--- src/rtl/load_store_unit.sv ---
// load_store_unit: multi-cycle load/store engine between the control FSM and a
// single-port word memory. Sub-word stores are done as read-modify-write.
// Optional feature macro: LSU_MISALIGN_TRAP_EN -- when defined, misaligned
// half/word accesses fault through ERR instead of being aligned down.
module load_store_unit (
  input  logic        clk,
  input  logic        reset,
  input  logic        req,
  input  logic        we,
  input  logic [2:0]  funct3,
  input  logic [31:0] addr,
  input  logic [31:0] wdata,
  output logic [31:0] mem_address,
  output logic [31:0] mem_writeData,
  output logic        mem_memRead,
  output logic        mem_memWrite,
  input  logic [31:0] mem_memData,
  output logic [31:0] rdata,
  output logic        busy,
  output logic        done,
  output logic        misaligned
);

  typedef enum logic [2:0] {IDLE, RD, WR, DONE, ERR} state_t;

  // access size code: 0 = byte, 1 = half, 2 = word; stores with funct3[2]=1
  // and every unlisted encoding fall back to a word access
  function automatic logic [1:0] acc_size(input logic w, input logic [2:0] f3);
    if (!(w && f3[2]) && f3[1:0] == 2'b00) return 2'd0;
    if (!(w && f3[2]) && f3[1:0] == 2'b01) return 2'd1;
    return 2'd2;
  endfunction

  state_t      state;
  logic [31:0] addr_q, wdata_q, word_q, rdata_q;
  logic [2:0]  funct3_q;
  logic        we_q;

  logic [1:0]  size_in, size_q;
  logic        mis_in;
  logic [31:0] shifted, load_val, merged;

  assign size_in = acc_size(we, funct3);
  assign size_q  = acc_size(we_q, funct3_q);

`ifdef LSU_MISALIGN_TRAP_EN
  assign mis_in = (size_in == 2'd1 && addr[0]) || (size_in == 2'd2 && addr[1:0] != 2'b00);
`else
  assign mis_in = 1'b0;
`endif

  // load extraction straight from the memory bus during RD
  always_comb begin
    shifted  = mem_memData >> {addr_q[1:0], 3'b000};
    load_val = mem_memData;
    case (size_q)
      2'd0: load_val = funct3_q[2] ? {24'b0, shifted[7:0]} : {{24{shifted[7]}}, shifted[7:0]};
      2'd1: begin
        // half select uses addr_q[1] only, so an odd address aligns down
        load_val = mem_memData >> {addr_q[1], 4'b0000};
        load_val = funct3_q[2] ? {16'b0, load_val[15:0]} : {{16{load_val[15]}}, load_val[15:0]};
      end
      default: load_val = mem_memData;
    endcase
  end

  // store merge of the captured word with the new byte/half
  always_comb begin
    merged = word_q;
    case (size_q)
      2'd0:    merged[{addr_q[1:0], 3'b000} +: 8] = wdata_q[7:0];
      2'd1:    merged[{addr_q[1], 4'b0000} +: 16] = wdata_q[15:0];
      default: merged = wdata_q;
    endcase
  end

  // control FSM with the latched request and result registers
  always_ff @(posedge clk) begin
    if (reset) begin
      state    <= IDLE;
      addr_q   <= '0;
      wdata_q  <= '0;
      funct3_q <= '0;
      we_q     <= 1'b0;
      word_q   <= '0;
      rdata_q  <= '0;
    end else begin
      case (state)
        IDLE: if (req) begin
          addr_q   <= addr;
          wdata_q  <= wdata;
          funct3_q <= funct3;
          we_q     <= we;
          if (mis_in)                       state <= ERR;
          else if (we && size_in == 2'd2)   state <= WR;
          else                              state <= RD;
        end
        RD: begin
          word_q <= mem_memData;
          if (we_q) state <= WR;
          else begin
            rdata_q <= load_val;
            state   <= DONE;
          end
        end
        WR:        state <= DONE;
        DONE, ERR: state <= IDLE;
        default:   state <= IDLE;
      endcase
    end
  end

  // strobes are gated by reset so an access aborted mid-flight never touches memory
  assign mem_address   = {addr_q[31:2], 2'b00};
  assign mem_writeData = merged;
  assign mem_memRead   = (state == RD) && !reset;
  assign mem_memWrite  = (state == WR) && !reset;
  assign busy          = (state != IDLE) && !reset;
  assign done          = (state == DONE || state == ERR) && !reset;
  assign rdata         = reset ? 32'b0 : rdata_q;
`ifdef LSU_MISALIGN_TRAP_EN
  assign misaligned    = (state == ERR) && !reset;
`else
  assign misaligned    = 1'b0;
`endif

endmodule

--- config.mk ---
export PLATFORM = asap7
export DESIGN_NAME = load_store_unit
export DESIGN_NICKNAME = d
export VERILOG_FILES = /design/src/rtl/load_store_unit.sv
export SDC_FILE = /design/constraint.sdc
export NUM_CORES = 1
export LEC_CHECK = 0
export ABC_AREA = 1
export CORE_AREA = 1 1 15.5 15.7
export CORNER = TC
export CTS_CLUSTER_SIZE = 40
export DETAILED_ROUTE_END_ITERATION = 12
export DIE_AREA = 0 0 16.5 16.7
export DONT_BUFFER_PORTS = 1
export PLACE_DENSITY = 0.72
export SLEW_MARGIN = 5
export SYNTH_ARGS = -nofsm -noshare
export SYNTH_HDL_FRONTEND = slang
export SYNTH_SLANG_ARGS = --single-unit
--- constraint.sdc ---
# times in ps, capacitances in fF
create_clock -name clk -period 670 [get_ports clk]
set_input_delay 33.5 -clock clk [delete_from_list [all_inputs] [get_ports clk]]
set_output_delay 33.5 -clock clk [all_outputs]
set_load 2 [all_outputs]
==> impl_metrics.py, run 1 <==
metrics = {
    "clocking": {
        "tritoncts": "done",
        "cts_buffer_depth": 2,
        "clock-sinks": 134,
        "htree_num_levels": 4,
        "clockRootBuffer": "BUFx4",
        "clk_pin_slew_ps": 16,
        "clkLatencyLatePin_ps": 85,
        "ctsResizeCount": 0,
        "cts_buffers": 17,
    },
    "worst_hold_path": {
        "hold_path_end": "addr_q[0]$_SDFFE_PP0P_",
        "hold_depth": 3,
        "hold_path.class": "input pin to flop",
        "hp-start": "addr[0]",
    },
    "timing": {
        "fin_skew_ps": 6.302,
        "max_slew_margin_pct": 28.88,
        "timing_hold_violations_final": 0,
        "setup_ws_ps": 173.3,
        "worst_slew_pin_slew_ps": 227.6,
        "post-route-min-period_ps": 496.7,
        "fin_crit_sh_pct": 74.14,
        "fin_tns_setup_ps": 0,
        "drv_slew": 0,
        "finalSetupViolCount": 0,
        "timing.fmax_ghz": 2.013,
        "rsz0062_at_grt": "false",
    },
    "synth": {
        "ys_warn_count": 1,
        "synth.most_common_cell": "DFFHQNx1",
        "synthesis.area_um2": 113.2,
        "synth_flop_cell": "DFFHQNx1",
        "ys_types": 27,
        "postSynthCellCount": 965,
        "seq_area_frac_synth_pct": 34.52,
        "ys_ff_latch": 134,
        "syn-mean-instance-area_um2": 0.1173,
        "synth_top_cell_by_area": "DFFHQNx1",
        "synthTopCellsByArea": "DFFHQNx1 35%, OA211x2 10%, NOR2x1 8.3%, AO21x1 7.7%, OR3x1 6.2%",
        "synth.top_cell.area_share_pct": 34.52,
        "synth_common_cells": "134 x DFFHQNx1, 108 x NOR2x1, 105 x INVx1, 100 x OA211x2, 99 x AO21x1",
        "async_flop_share_pct": 0,
    },
    "critical_path": {
        "r2r_cells": 10,
        "cp_data_required_time_ps": 637,
        "crit_path_start_kind": "flop",
        "reg2reg_from": "addr_q[0]$_SDFFE_PP0P_",
        "end_kind": "output pin",
        "worstReg2RegEnd": "rdata_q[2]$_SDFFE_PP0P_",
        "crit_fanout": 49,
        "worst-r2r-setup-slack_ps": 288,
        "crit_type": "flop to output pin",
        "cp_data_arrival_time_ps": 463,
    },
    "pwr": {
        "power.density_nw_per_um2": 9558,
        "peakVddDrop_v": 0.003039,
        "p_leak_nw": 115.5,
    },
    "placed_design": {
        "numPortBuffers": 0,
        "preCtsSetupSlack_ps": 274.9,
        "place_congestion": 0.5789,
        "place.detailed.hpwl_um": 1907,
    },
    "global_routing": {
        "grt_pass1_wl_um": 4354,
        "grt_overflow": 0,
        "grt_max_degree": 72,
        "track_usage_pct": 12.51,
        "first_global_vias": 8263,
    },
    "floorplanning": {
        "core_area_um2": 211.0,
        "die_area_um2": 275.6,
        "num_rows": 54,
        "die_w_um": 16.50,
        "initial_core_util_pct": 53.65,
        "io_pins": 204,
        "die_h_um": 16.70,
    },
    "finish": {
        "nets": 1246,
        "synthToLayoutAreaGrowth_pct": 17.49,
        "drive_gt1_share_pct": 39.27,
        "diodes": 0,
        "nFillCells": 1078,
    },
    "detailed_routing": {
        "drc": 0,
        "vias_per_cell": 7.403,
        "drt_first_pass_iters": 4,
        "drt-total-wl_um": 2922,
        "wl_per_cell_um": 2.312,
        "routed-wl-m4_um": 397,
        "wl_m3_um": 1415,
        "m2_length_um": 1000,
        "detail-route-antenna-nets": 0,
        "drtIter0Drc": 179,
        "num_vias": 9357,
    },
    "flow_run": {
        "drv_cap": 0,
    },
    "run_status": {
        "status": "complete, no violations",
    },
}
-- critical path, stage by stage (launching register included) --
cell      delay, ps
DFFHQNx2         63
BUFx3            69
AOI21x1          95
INVx1            68
OR3x1            45
NAND2x1          21
-- flip-flops by register name (all words and copies together), names as in the netlist --
signal and count:
rdata_q 32, addr_q 32, state 2, funct3_q 3, word_q 32, wdata_q 32, we_q 1
-- how the worst max path moves through the flow --
stage,startpoint,endpoint,slack [ps]
finish,addr_q[1]$_SDFFE_PP0P_,mem_writeData[8],173
global route,addr_q[1]$_SDFFE_PP0P_,mem_writeData[8],159
CTS,addr_q[1]$_SDFFE_PP0P_,mem_writeData[8],184
detailed placement,addr_q[1]$_SDFFE_PP0P_,mem_writeData[8],275
global placement,addr_q[1]$_SDFFE_PP0P_,mem_writeData[8],279
floorplan,funct3_q[2]$_SDFFE_PP0P_,mem_writeData[24],394
-- cell families (layout without fill, tap and decap cells) --
kind of cell | Yosys count | after routing | share of synthesized area (%)
simple gates | 302 | 302 | 24.28
compound gates | 309 | 309 | 29.33
buf+inv | 219 | 408 | 11.84
flops | 134 | 134 | 34.52
other cells | 1 | 3 | 0.03864
-- cell type report --
cell class / count / area, um2 / share of cell area [%]
Sequential cell: 134 / 39.09 / 29.39
Tie cell: 3 / 0.1312 / 0.09866
Inverter: 112 / 5.030 / 3.782
Tap cell: 108 / 3.149 / 2.368
Timing Repair Buffer: 264 / 19.36 / 14.56
Multi-Input combinational cell: 611 / 60.68 / 45.63
Clock inverter: 11 / 1.035 / 0.7783
Clock buffer: 21 / 4.520 / 3.398
-- routing by layer --
metal,GRT usage (%),vias to the layer above
M1,-,3551
M2,27.84,4900
M3,24.48,779
M4,5.360,125
M5,3.660,2
M6,0,0
M7,0,-
-- power breakdown --
part / internal, W / total (W) / leakage, nW / switching, W
clock: 0.000150 / 0.000258 / 8.09 / 0.000108
combinational: 0.000244 / 0.000583 / 77.2 / 0.000339
sequential: 0.000373 / 0.000430 / 30.2 / 0.0000565
total: 0.000767 / 0.00127 / 116 / 0.000504
-- cell usage in the layout, fill, tap and decap left out --
| cell | Yosys | layout |
|---|---|---|
| AND2x2 | 17 | 17 |
| AND3x1 | 4 | 4 |
| AO21x1 | 99 | 99 |
| AOI211x1 | 1 | 1 |
| AOI21x1 | 50 | 50 |
| AOI22x1 | 2 | 2 |
| BUFx10 | 0 | 17 |
| BUFx2 | 93 | 257 |
| BUFx24 | 0 | 2 |
| BUFx3 | 5 | 8 |
| BUFx4 | 1 | 1 |
| DFFHQNx1 | 134 | 133 |
| DFFHQNx2 | 0 | 1 |
| INVx1 | 105 | 103 |
| INVx2 | 7 | 9 |
| INVx3 | 0 | 4 |
| INVx5 | 0 | 5 |
| INVx6 | 0 | 2 |
| NAND2x1 | 79 | 79 |
| NAND2x2 | 4 | 4 |
| NOR2x1 | 108 | 108 |
| NOR2x2 | 2 | 2 |
| NOR3x1 | 7 | 7 |
| NOR3x2 | 1 | 1 |
| OA211x2 | 100 | 100 |
| OA21x2 | 23 | 23 |
| OA22x2 | 1 | 1 |
| OAI21x1 | 25 | 25 |
| OAI22x1 | 8 | 8 |
| OR3x1 | 80 | 80 |
| TIELOx1 | 1 | 3 |
-- repair_timing --
| item | CTS | global route |
|---|---|---|
| hold endpoints to repair | 134 | 33 |
| setup buffers | 0 | 0 |
| hold buffers | 203 | 53 |
-- metrics by stage --
step / utilization (%) / hold slack [ps] / total power (W) / cells / instance area [um2]
2_1_floorplan: - / 42.57 / 0.0009318 / 967 / 113.3
3_3_place_gp: 51.55 / 43.13 / 0.0009489 / 976 / 108.8
3_5_place_dp: 51.55 / 43.47 / 0.0009511 / 976 / 108.8
4_1_cts: 61.20 / -17.75 / 0.001255 / 1211 / 129.1
5_1_grt: 63.03 / 0.007210 / 0.001308 / 1264 / 133.0
6_report: 63.03 / 2.204 / 0.001271 / 1264 / 133.0
Power figures use the tool's default switching activity.
==> run 2, diff against run 1 <==
--- a/config.mk
+++ b/config.mk
@@ -5,12 +5,12 @@
 export SDC_FILE = /design/constraint.sdc
 export NUM_CORES = 1
 export LEC_CHECK = 0
-export ABC_AREA = 1
-export CORE_AREA = 1 1 15.5 15.7
+export ABC_AREA = 0
+export CORE_AREA = 1 1 14.6 14.8
 export CORNER = TC
 export CTS_CLUSTER_SIZE = 40
 export DETAILED_ROUTE_END_ITERATION = 12
-export DIE_AREA = 0 0 16.5 16.7
+export DIE_AREA = 0 0 15.6 15.8
 export DONT_BUFFER_PORTS = 1
 export PLACE_DENSITY = 0.72
 export SLEW_MARGIN = 5
==> constraint.sdc (replaced) <==
# times in ps, capacitances in fF
create_clock -name clk -period 510 [get_ports clk]
set_input_delay 25.5 -clock clk [delete_from_list [all_inputs] [get_ports clk]]
set_output_delay 25.5 -clock clk [all_outputs]
set_load 2 [all_outputs]
==> run 2 against run 1 <==
Net effect:
- cell count is 11% lower
- setup slack worse by 76 ps
- the flow now finishes with violations (hold timing)
- die area down 11%
- via count fell by 9.1%
- flip-flop and latch count is the same
- design area shrank 4.2%
- largest cell class unchanged
- power decreased by 12%
- register-to-register slack got worse by 150 ps
- area after synthesis shrank 12%
- utilization up 6.6 points
==> impl_metrics.py, run 2 <==
metrics = {
    "critical_path": {
        "crit_path_start_kind": "flop",
        "r2r_cells": 7,
        "crit_fanout": 42,
        "crit_type": "flop to output pin",
        "cp_data_required_time_ps": 485,
        "end_kind": "output pin",
        "cp_data_arrival_time_ps": 387,
    },
    "finish": {
        "synthToLayoutAreaGrowth_pct": 28.05,
        "diodes": 0,
        "regArea_um2": 39.07,
        "layout_common_cells": "348 x BUFx2, 134 x DFFHQNx1, 116 x NAND2x1, 109 x OA211x2, 63 x INVx1",
        "mostFrequentLayoutCell": "BUFx2",
        "fin_util_pct": 69.66,
        "nets": 1119,
        "multi_input_area_um2": 49.60,
        "drive_gt1_share_pct": 55.78,
        "nFillCells": 812,
    },
    "pwr": {
        "p_switching_w": 0.0003478,
        "p_leak_nw": 110.2,
        "power.density_nw_per_um2": 8811,
        "switching_share_pct": 30.97,
        "seqPwrFrac_pct": 37.5,
        "peakVddDrop_v": 0.003114,
        "p_int_w": 0.0007752,
        "combPwrFrac_pct": 29.1,
        "clockPowerShare_pct": 33.4,
    },
    "timing": {
        "fin_skew_ps": 4.775,
        "fin_tns_setup_ps": 0,
        "max_slew_margin_pct": 32.80,
        "worst_slew_pin_slew_ps": 215.0,
        "timing.fmax_ghz": 2.426,
        "fin_crit_sh_pct": 80.84,
        "timing.hold.ws_ps": -9.231,
        "timing_hold_violations_final": 18,
        "post-route-min-period_ps": 412.3,
        "drv_slew": 0,
        "rsz0062_at_grt": "false",
        "finalSetupViolCount": 0,
    },
    "clocking": {
        "cts_buffers": 17,
        "cts_buffer_depth": 2,
        "clkLatencyLatePin_ps": 83,
        "holdBufCountCts": 158,
        "cts_setup_buffers": 0,
        "ctsResizeCount": 0,
        "clockRootBuffer": "BUFx4",
        "clk_pin_slew_ps": 16,
        "clock-sinks": 134,
        "htree_num_levels": 4,
        "tritoncts": "done",
    },
    "detailed_routing": {
        "num_vias": 8507,
        "drt_first_pass_iters": 4,
        "wl_per_cell_um": 2.507,
        "drc": 0,
        "vias_per_cell": 7.535,
        "drt-total-wl_um": 2830,
        "detail-route-antenna-nets": 0,
        "drtIter0Drc": 234,
    },
    "global_routing": {
        "grt_overflow": 0,
        "grt_pass1_wl_um": 3775,
        "grt_max_degree": 65,
        "track_usage_pct": 12.21,
        "first_global_vias": 7083,
    },
    "synth": {
        "postSynthCellCount": 740,
        "synthTopCellsByArea": "DFFHQNx1 39%, OA211x2 13%, NAND2x1 10%, AOI221x1 6.8%, BUFx2 5.9%",
        "ys_types": 28,
        "synth_compound_area_share_pct": 33.46,
        "seq_area_frac_synth_pct": 39.26,
        "synth-xor-area-share_pct": 0,
        "ys_ff_latch": 134,
        "synth_common_cells": "134 x DFFHQNx1, 116 x NAND2x1, 109 x OA211x2, 81 x BUFx2, 64 x INVx1",
        "synth_flop_cell": "DFFHQNx1",
        "ys_warn_count": 1,
        "synth_comb_area_leader": "compound AO/OA/AOI/OAI gates",
        "synth.most_common_cell": "DFFHQNx1",
        "synthAdderAreaFrac_pct": 0,
        "synth_top_cell_by_area": "DFFHQNx1",
        "synth-simple-area-share_pct": 16.38,
        "synthesis.area_um2": 99.54,
        "synth.top_cell.area_share_pct": 39.26,
        "async_flop_share_pct": 0,
        "syn-mean-instance-area_um2": 0.1345,
    },
    "floorplanning": {
        "die_h_um": 15.80,
        "core_area_um2": 183.0,
        "die_w_um": 15.60,
        "die_area_um2": 246.5,
        "initial_core_util_pct": 54.40,
        "num_rows": 50,
        "io_pins": 204,
    },
    "worst_hold_path": {
        "hold_path.class": "input pin to flop",
        "hold_depth": 3,
    },
    "run_status": {
        "status": "finished, violations left",
        "failed_checks": "hold timing",
    },
    "placed_design": {
        "numPortBuffers": 0,
        "place_congestion": 0.5938,
        "place.detailed.hpwl_um": 1717,
    },
    "flow_run": {
        "drv_cap": 0,
    },
}
==> run 2: cell count changes after synthesis, moves of 10 or more <==
cell      before  now
INVx1        105   64
BUFx2         93   81
NAND2x1       79  116
OAI21x1       25   10
AOI221x1       0   33
OR3x1         80    3
NOR2x1       108   33
AOI21x1       50   15
BUFx3          5   15
AO21x1        99   29
==> run 2: metrics by stage <==
stage / hold slack, ps / instance area [um2] / std cells / worst slack, ps / total power [W]
final: -9.231 / 127.5 / 1129 / 97.71 / 0.001123
after global routing: -13.42 / 127.5 / 1129 / 84.15 / 0.001147
after CTS: -44.97 / 113.7 / 940 / 102.8 / 0.001084
after detailed placement: 30.92 / 95.72 / 750 / 176.8 / 0.0006773
after global placement: 29.24 / 95.72 / 750 / 183.0 / 0.0006739
after floorplan: 39.49 / 99.63 / 742 / 257.9 / 0.0006745
==> run 2: routing by layer <==
metal / global-route usage (%) / up-vias / wire length [um] / part of all wire (%)
M2: 24.37 / 4514 / 906 / 32
M7: 0 / - / 0 / 0
M4: 5.851 / 151 / 363 / 13
M6: 0 / 0 / 0 / 0
M3: 25.01 / 718 / 1422 / 50
M1: - / 3124 / - / -
M5: 4.553 / 0 / 138 / 4.9
==> run 2: power by group through the flow <==
stage | Combinational [W] | Clock, W | Sequential, W
floorplan | 0.000254 | 0 | 0.000420
finish | 0.000327 | 0.000375 | 0.000421
global placement | 0.000245 | 0 | 0.000429
global route | 0.000340 | 0.000384 | 0.000423
CTS | 0.000289 | 0.000375 | 0.000420
detailed placement | 0.000248 | 0 | 0.000429
==> run 2: cell type report <==
| type | count | area share [%] |
|---|---|---|
| Inverter | 66 | 2.311 |
| Clock buffer | 23 | 4.232 |
| Tie cell | 3 | 0.1030 |
| Timing Repair Buffer | 355 | 20.67 |
| Tap cell | 100 | 2.288 |
| Clock inverter | 9 | 0.8236 |
| Multi-Input combinational cell | 439 | 38.92 |
| Sequential cell | 134 | 30.66 |
==> run 2: cell families after synthesis <==
kind of cell	after synthesis
compound gates	254
simple gates	185
buf+inv	166
flops	134
other cells	1
==> run 2: worst max-delay path: stages (launching register included) <==
cell and delay (ps):
DFFHQNx1 70, OAI21x1 41, BUFx3 73, NOR2x1 74
AOI21x1 37
==> run 2: worst paths after layout <==
| check | to | from | slack (ps) |
|---|---|---|---|
| hold / removal | wdata_q[14]$_SDFFE_PP0P_ | wdata[14] | -9 |
| hold reg to reg | rdata_q[15]$_SDFFE_PP0P_ | rdata_q[15]$_SDFFE_PP0P_ | 64 |
| setup reg to reg | rdata_q[10]$_SDFFE_PP0P_ | state[1]$_SDFFE_PP0P_ | 141 |
| setup / recovery | mem_writeData[0] | we_q$_SDFFE_PP0P_ | 98 |
==> run 3, diff against run 2 <==
--- a/config.mk
+++ b/config.mk
@@ -12,7 +12,7 @@
 export DETAILED_ROUTE_END_ITERATION = 12
 export DIE_AREA = 0 0 15.6 15.8
 export DONT_BUFFER_PORTS = 1
-export PLACE_DENSITY = 0.72
+export PLACE_DENSITY = 0.75
 export SLEW_MARGIN = 5
 export SYNTH_ARGS = -nofsm -noshare
 export SYNTH_HDL_FRONTEND = slang
==> constraint.sdc (replaced) <==
# times in ps, capacitances in fF
create_clock -name clk -period 350 [get_ports clk]
set_input_delay 17.5 -clock clk [delete_from_list [all_inputs] [get_ports clk]]
set_output_delay 17.5 -clock clk [all_outputs]
set_load 2 [all_outputs]
==> run 3 against run 2 <==
Net effect:
- the run still ends with hold timing unresolved
- clock power increased by 39%
- hold slack worse by 8.4 ps
- clock skew up 0.68 ps
- design area rose by 0.57%
- largest cell class unchanged
- power rose by 44%
==> impl_metrics.py, run 3 (synthesis gave the netlist of run 2 again) <==
metrics = {
    "run_status": {
        "status": "finished, violations left",
        "failed_checks": "hold timing",
    },
    "clocking": {
        "clock-sinks": 134,
        "tritoncts": "done",
        "clkLatencyLatePin_ps": 84,
        "cts_buffers": 17,
        "clockRootBuffer": "BUFx4",
        "clk_pin_slew_ps": 15,
        "htree_num_levels": 4,
        "cts_buffer_depth": 2,
    },
    "pwr": {
        "p_switching_w": 0.0005121,
        "combPwrFrac_pct": 30.2,
        "p_leak_nw": 111.6,
        "p_int_w": 0.001110,
        "power.density_nw_per_um2": 12650,
        "total_power_w": 0.001622,
        "clockPowerShare_pct": 32.0,
        "peakVddDrop_v": 0.003936,
        "switching_share_pct": 31.57,
        "seqPwrFrac_pct": 37.8,
    },
    "critical_path": {
        "crit_slowest_cell": "DFFHQNx1",
        "crit_chain": "OA21x2 > OA211x2 > AO222x2",
        "cp_top_family": "compound AO/OA/AOI/OAI gates",
        "crit_fanout": 14,
        "worst-path-buf-inv": 0,
        "cp_num_cells": 3,
        "cp_data_required_time_ps": 333,
        "crit_type": "flop to output pin",
        "cp_data_arrival_time_ps": 322,
        "end_kind": "output pin",
        "crit_path_start_kind": "flop",
        "critPathMaxStageDelay_ps": 67,
        "worst-r2r-setup-slack_ps": 22,
        "r2r_cells": 6,
    },
    "global_routing": {
        "grt_pass1_wl_um": 3857,
        "grt_max_degree": 72,
        "first_global_vias": 6994,
        "grt_overflow": 0,
        "track_usage_pct": 12.52,
    },
    "timing": {
        "timing.hold.ws_ps": -17.60,
        "rsz0062_at_grt": "false",
        "fin_crit_sh_pct": 96.97,
        "timing.fmax_ghz": 2.946,
        "finalSetupViolCount": 0,
        "fin_skew_ps": 5.451,
        "drv_slew": 0,
        "max_slew_margin_pct": 43.55,
        "fin_tns_setup_ps": 0,
        "timing_hold_violations_final": 43,
        "worst_slew_pin_slew_ps": 180.7,
        "post-route-min-period_ps": 339.4,
    },
    "finish": {
        "synthToLayoutAreaGrowth_pct": 28.78,
        "nFillCells": 797,
        "diodes": 0,
        "nets": 1131,
        "drive_gt1_share_pct": 56.87,
        "instances_no_fill": 1141,
        "layout_common_cells": "350 x BUFx2, 132 x DFFHQNx1, 116 x NAND2x1, 109 x OA211x2, 62 x INVx1",
        "mostFrequentLayoutCell": "BUFx2",
    },
    "floorplanning": {
        "io_pins": 204,
        "initial_core_util_pct": 54.40,
        "die_w_um": 15.60,
        "num_rows": 50,
        "die_area_um2": 246.5,
        "die_h_um": 15.80,
        "core_area_um2": 183.0,
    },
    "placed_design": {
        "dpl.cell_count": 754,
        "numPortBuffers": 0,
        "place.detailed.hpwl_um": 1744,
        "place_congestion": 0.5934,
    },
    "detailed_routing": {
        "vias_per_cell": 7.611,
        "wl_per_cell_um": 2.486,
        "drc": 0,
        "num_vias": 8684,
        "drt-total-wl_um": 2836,
        "detail-route-antenna-nets": 0,
        "drt_first_pass_iters": 6,
        "drtIter0Drc": 200,
    },
    "worst_hold_path": {
        "hold_path.class": "input pin to flop",
        "hold_depth": 3,
    },
    "flow_run": {
        "drv_cap": 0,
    },
}
-- run 3: timing repair --
item	4_1_cts	5_1_grt
hold buffers	158	191
setup buffers	2	4
pin swaps	1	1
hold endpoints to repair	134	110
gates resized for setup	4	2
setup endpoints to repair	32	21
-- run 3: routing by layer --
layer	track usage, %	vias to the layer above	share of wire [%]	routed length [um]
M1	-	3148	-	-
M2	25.21	4591	31	892
M3	25.78	785	51	1452
M4	5.915	160	12	347
M5	4.285	0	5.1	144
M6	0	0	0	0
M7	0	-	0	0
-- run 3: path summary, 6_finish.rpt --
| kind | startpoint | to |
|---|---|---|
| worst max-delay path | funct3_q[2]$_SDFFE_PP0P_ | mem_writeData[17] |
| worst max register to register | state[0]$_SDFFE_PP0P_ | word_q[0]$_SDFFE_PP0P_ |
| worst min-delay path | funct3[0] | funct3_q[0]$_SDFFE_PP0P_ |
| worst min register to register | rdata_q[15]$_SDFFE_PP0P_ | rdata_q[15]$_SDFFE_PP0P_ |
-- run 3: stage by stage --
step           instance area, um2  hold WS, ps  setup WS (ps)  util [%]
6_report                    128.2       -17.60          10.60     70.06
4_1_cts                     113.9       -52.23          3.217     62.24
2_1_floorplan               99.63        31.49          105.1         -
5_1_grt                     128.2       -21.09          1.009     70.06
3_3_place_gp                96.13        21.63          55.24     52.53
3_5_place_dp                96.13        23.35          53.56     52.53
-- run 3: layout make-up --
type | count | area, um2 | area share, %
repair buffers | 367 | 27.48 | 21.44
clock buffers | 22 | 4.957 | 3.867
flip-flops and latches | 134 | 39.10 | 30.51
clock inverters | 10 | 0.9477 | 0.7393
tie cells | 3 | 0.1312 | 0.1024
multi-input cells | 439 | 49.69 | 38.76
well taps | 100 | 2.916 | 2.275
inverters | 66 | 2.960 | 2.309
-- run 3: power by group through the flow --
stage	sequential [W]	combinational, W	clock, W
floorplan	0.000612	0.000371	0
global placement	0.000624	0.000360	0
detailed placement	0.000624	0.000366	0
CTS	0.000611	0.000429	0.000518
global route	0.000615	0.000508	0.000535
finish	0.000613	0.000489	0.000520
-- run 3: worst register-to-register path, stage by stage, from the launching register on --
cell	delay, ps
DFFHQNx1	70
INVx1	52
NAND2x1	54
BUFx6f	48
NAND2x1	39
OA211x2	39
BUFx2	20
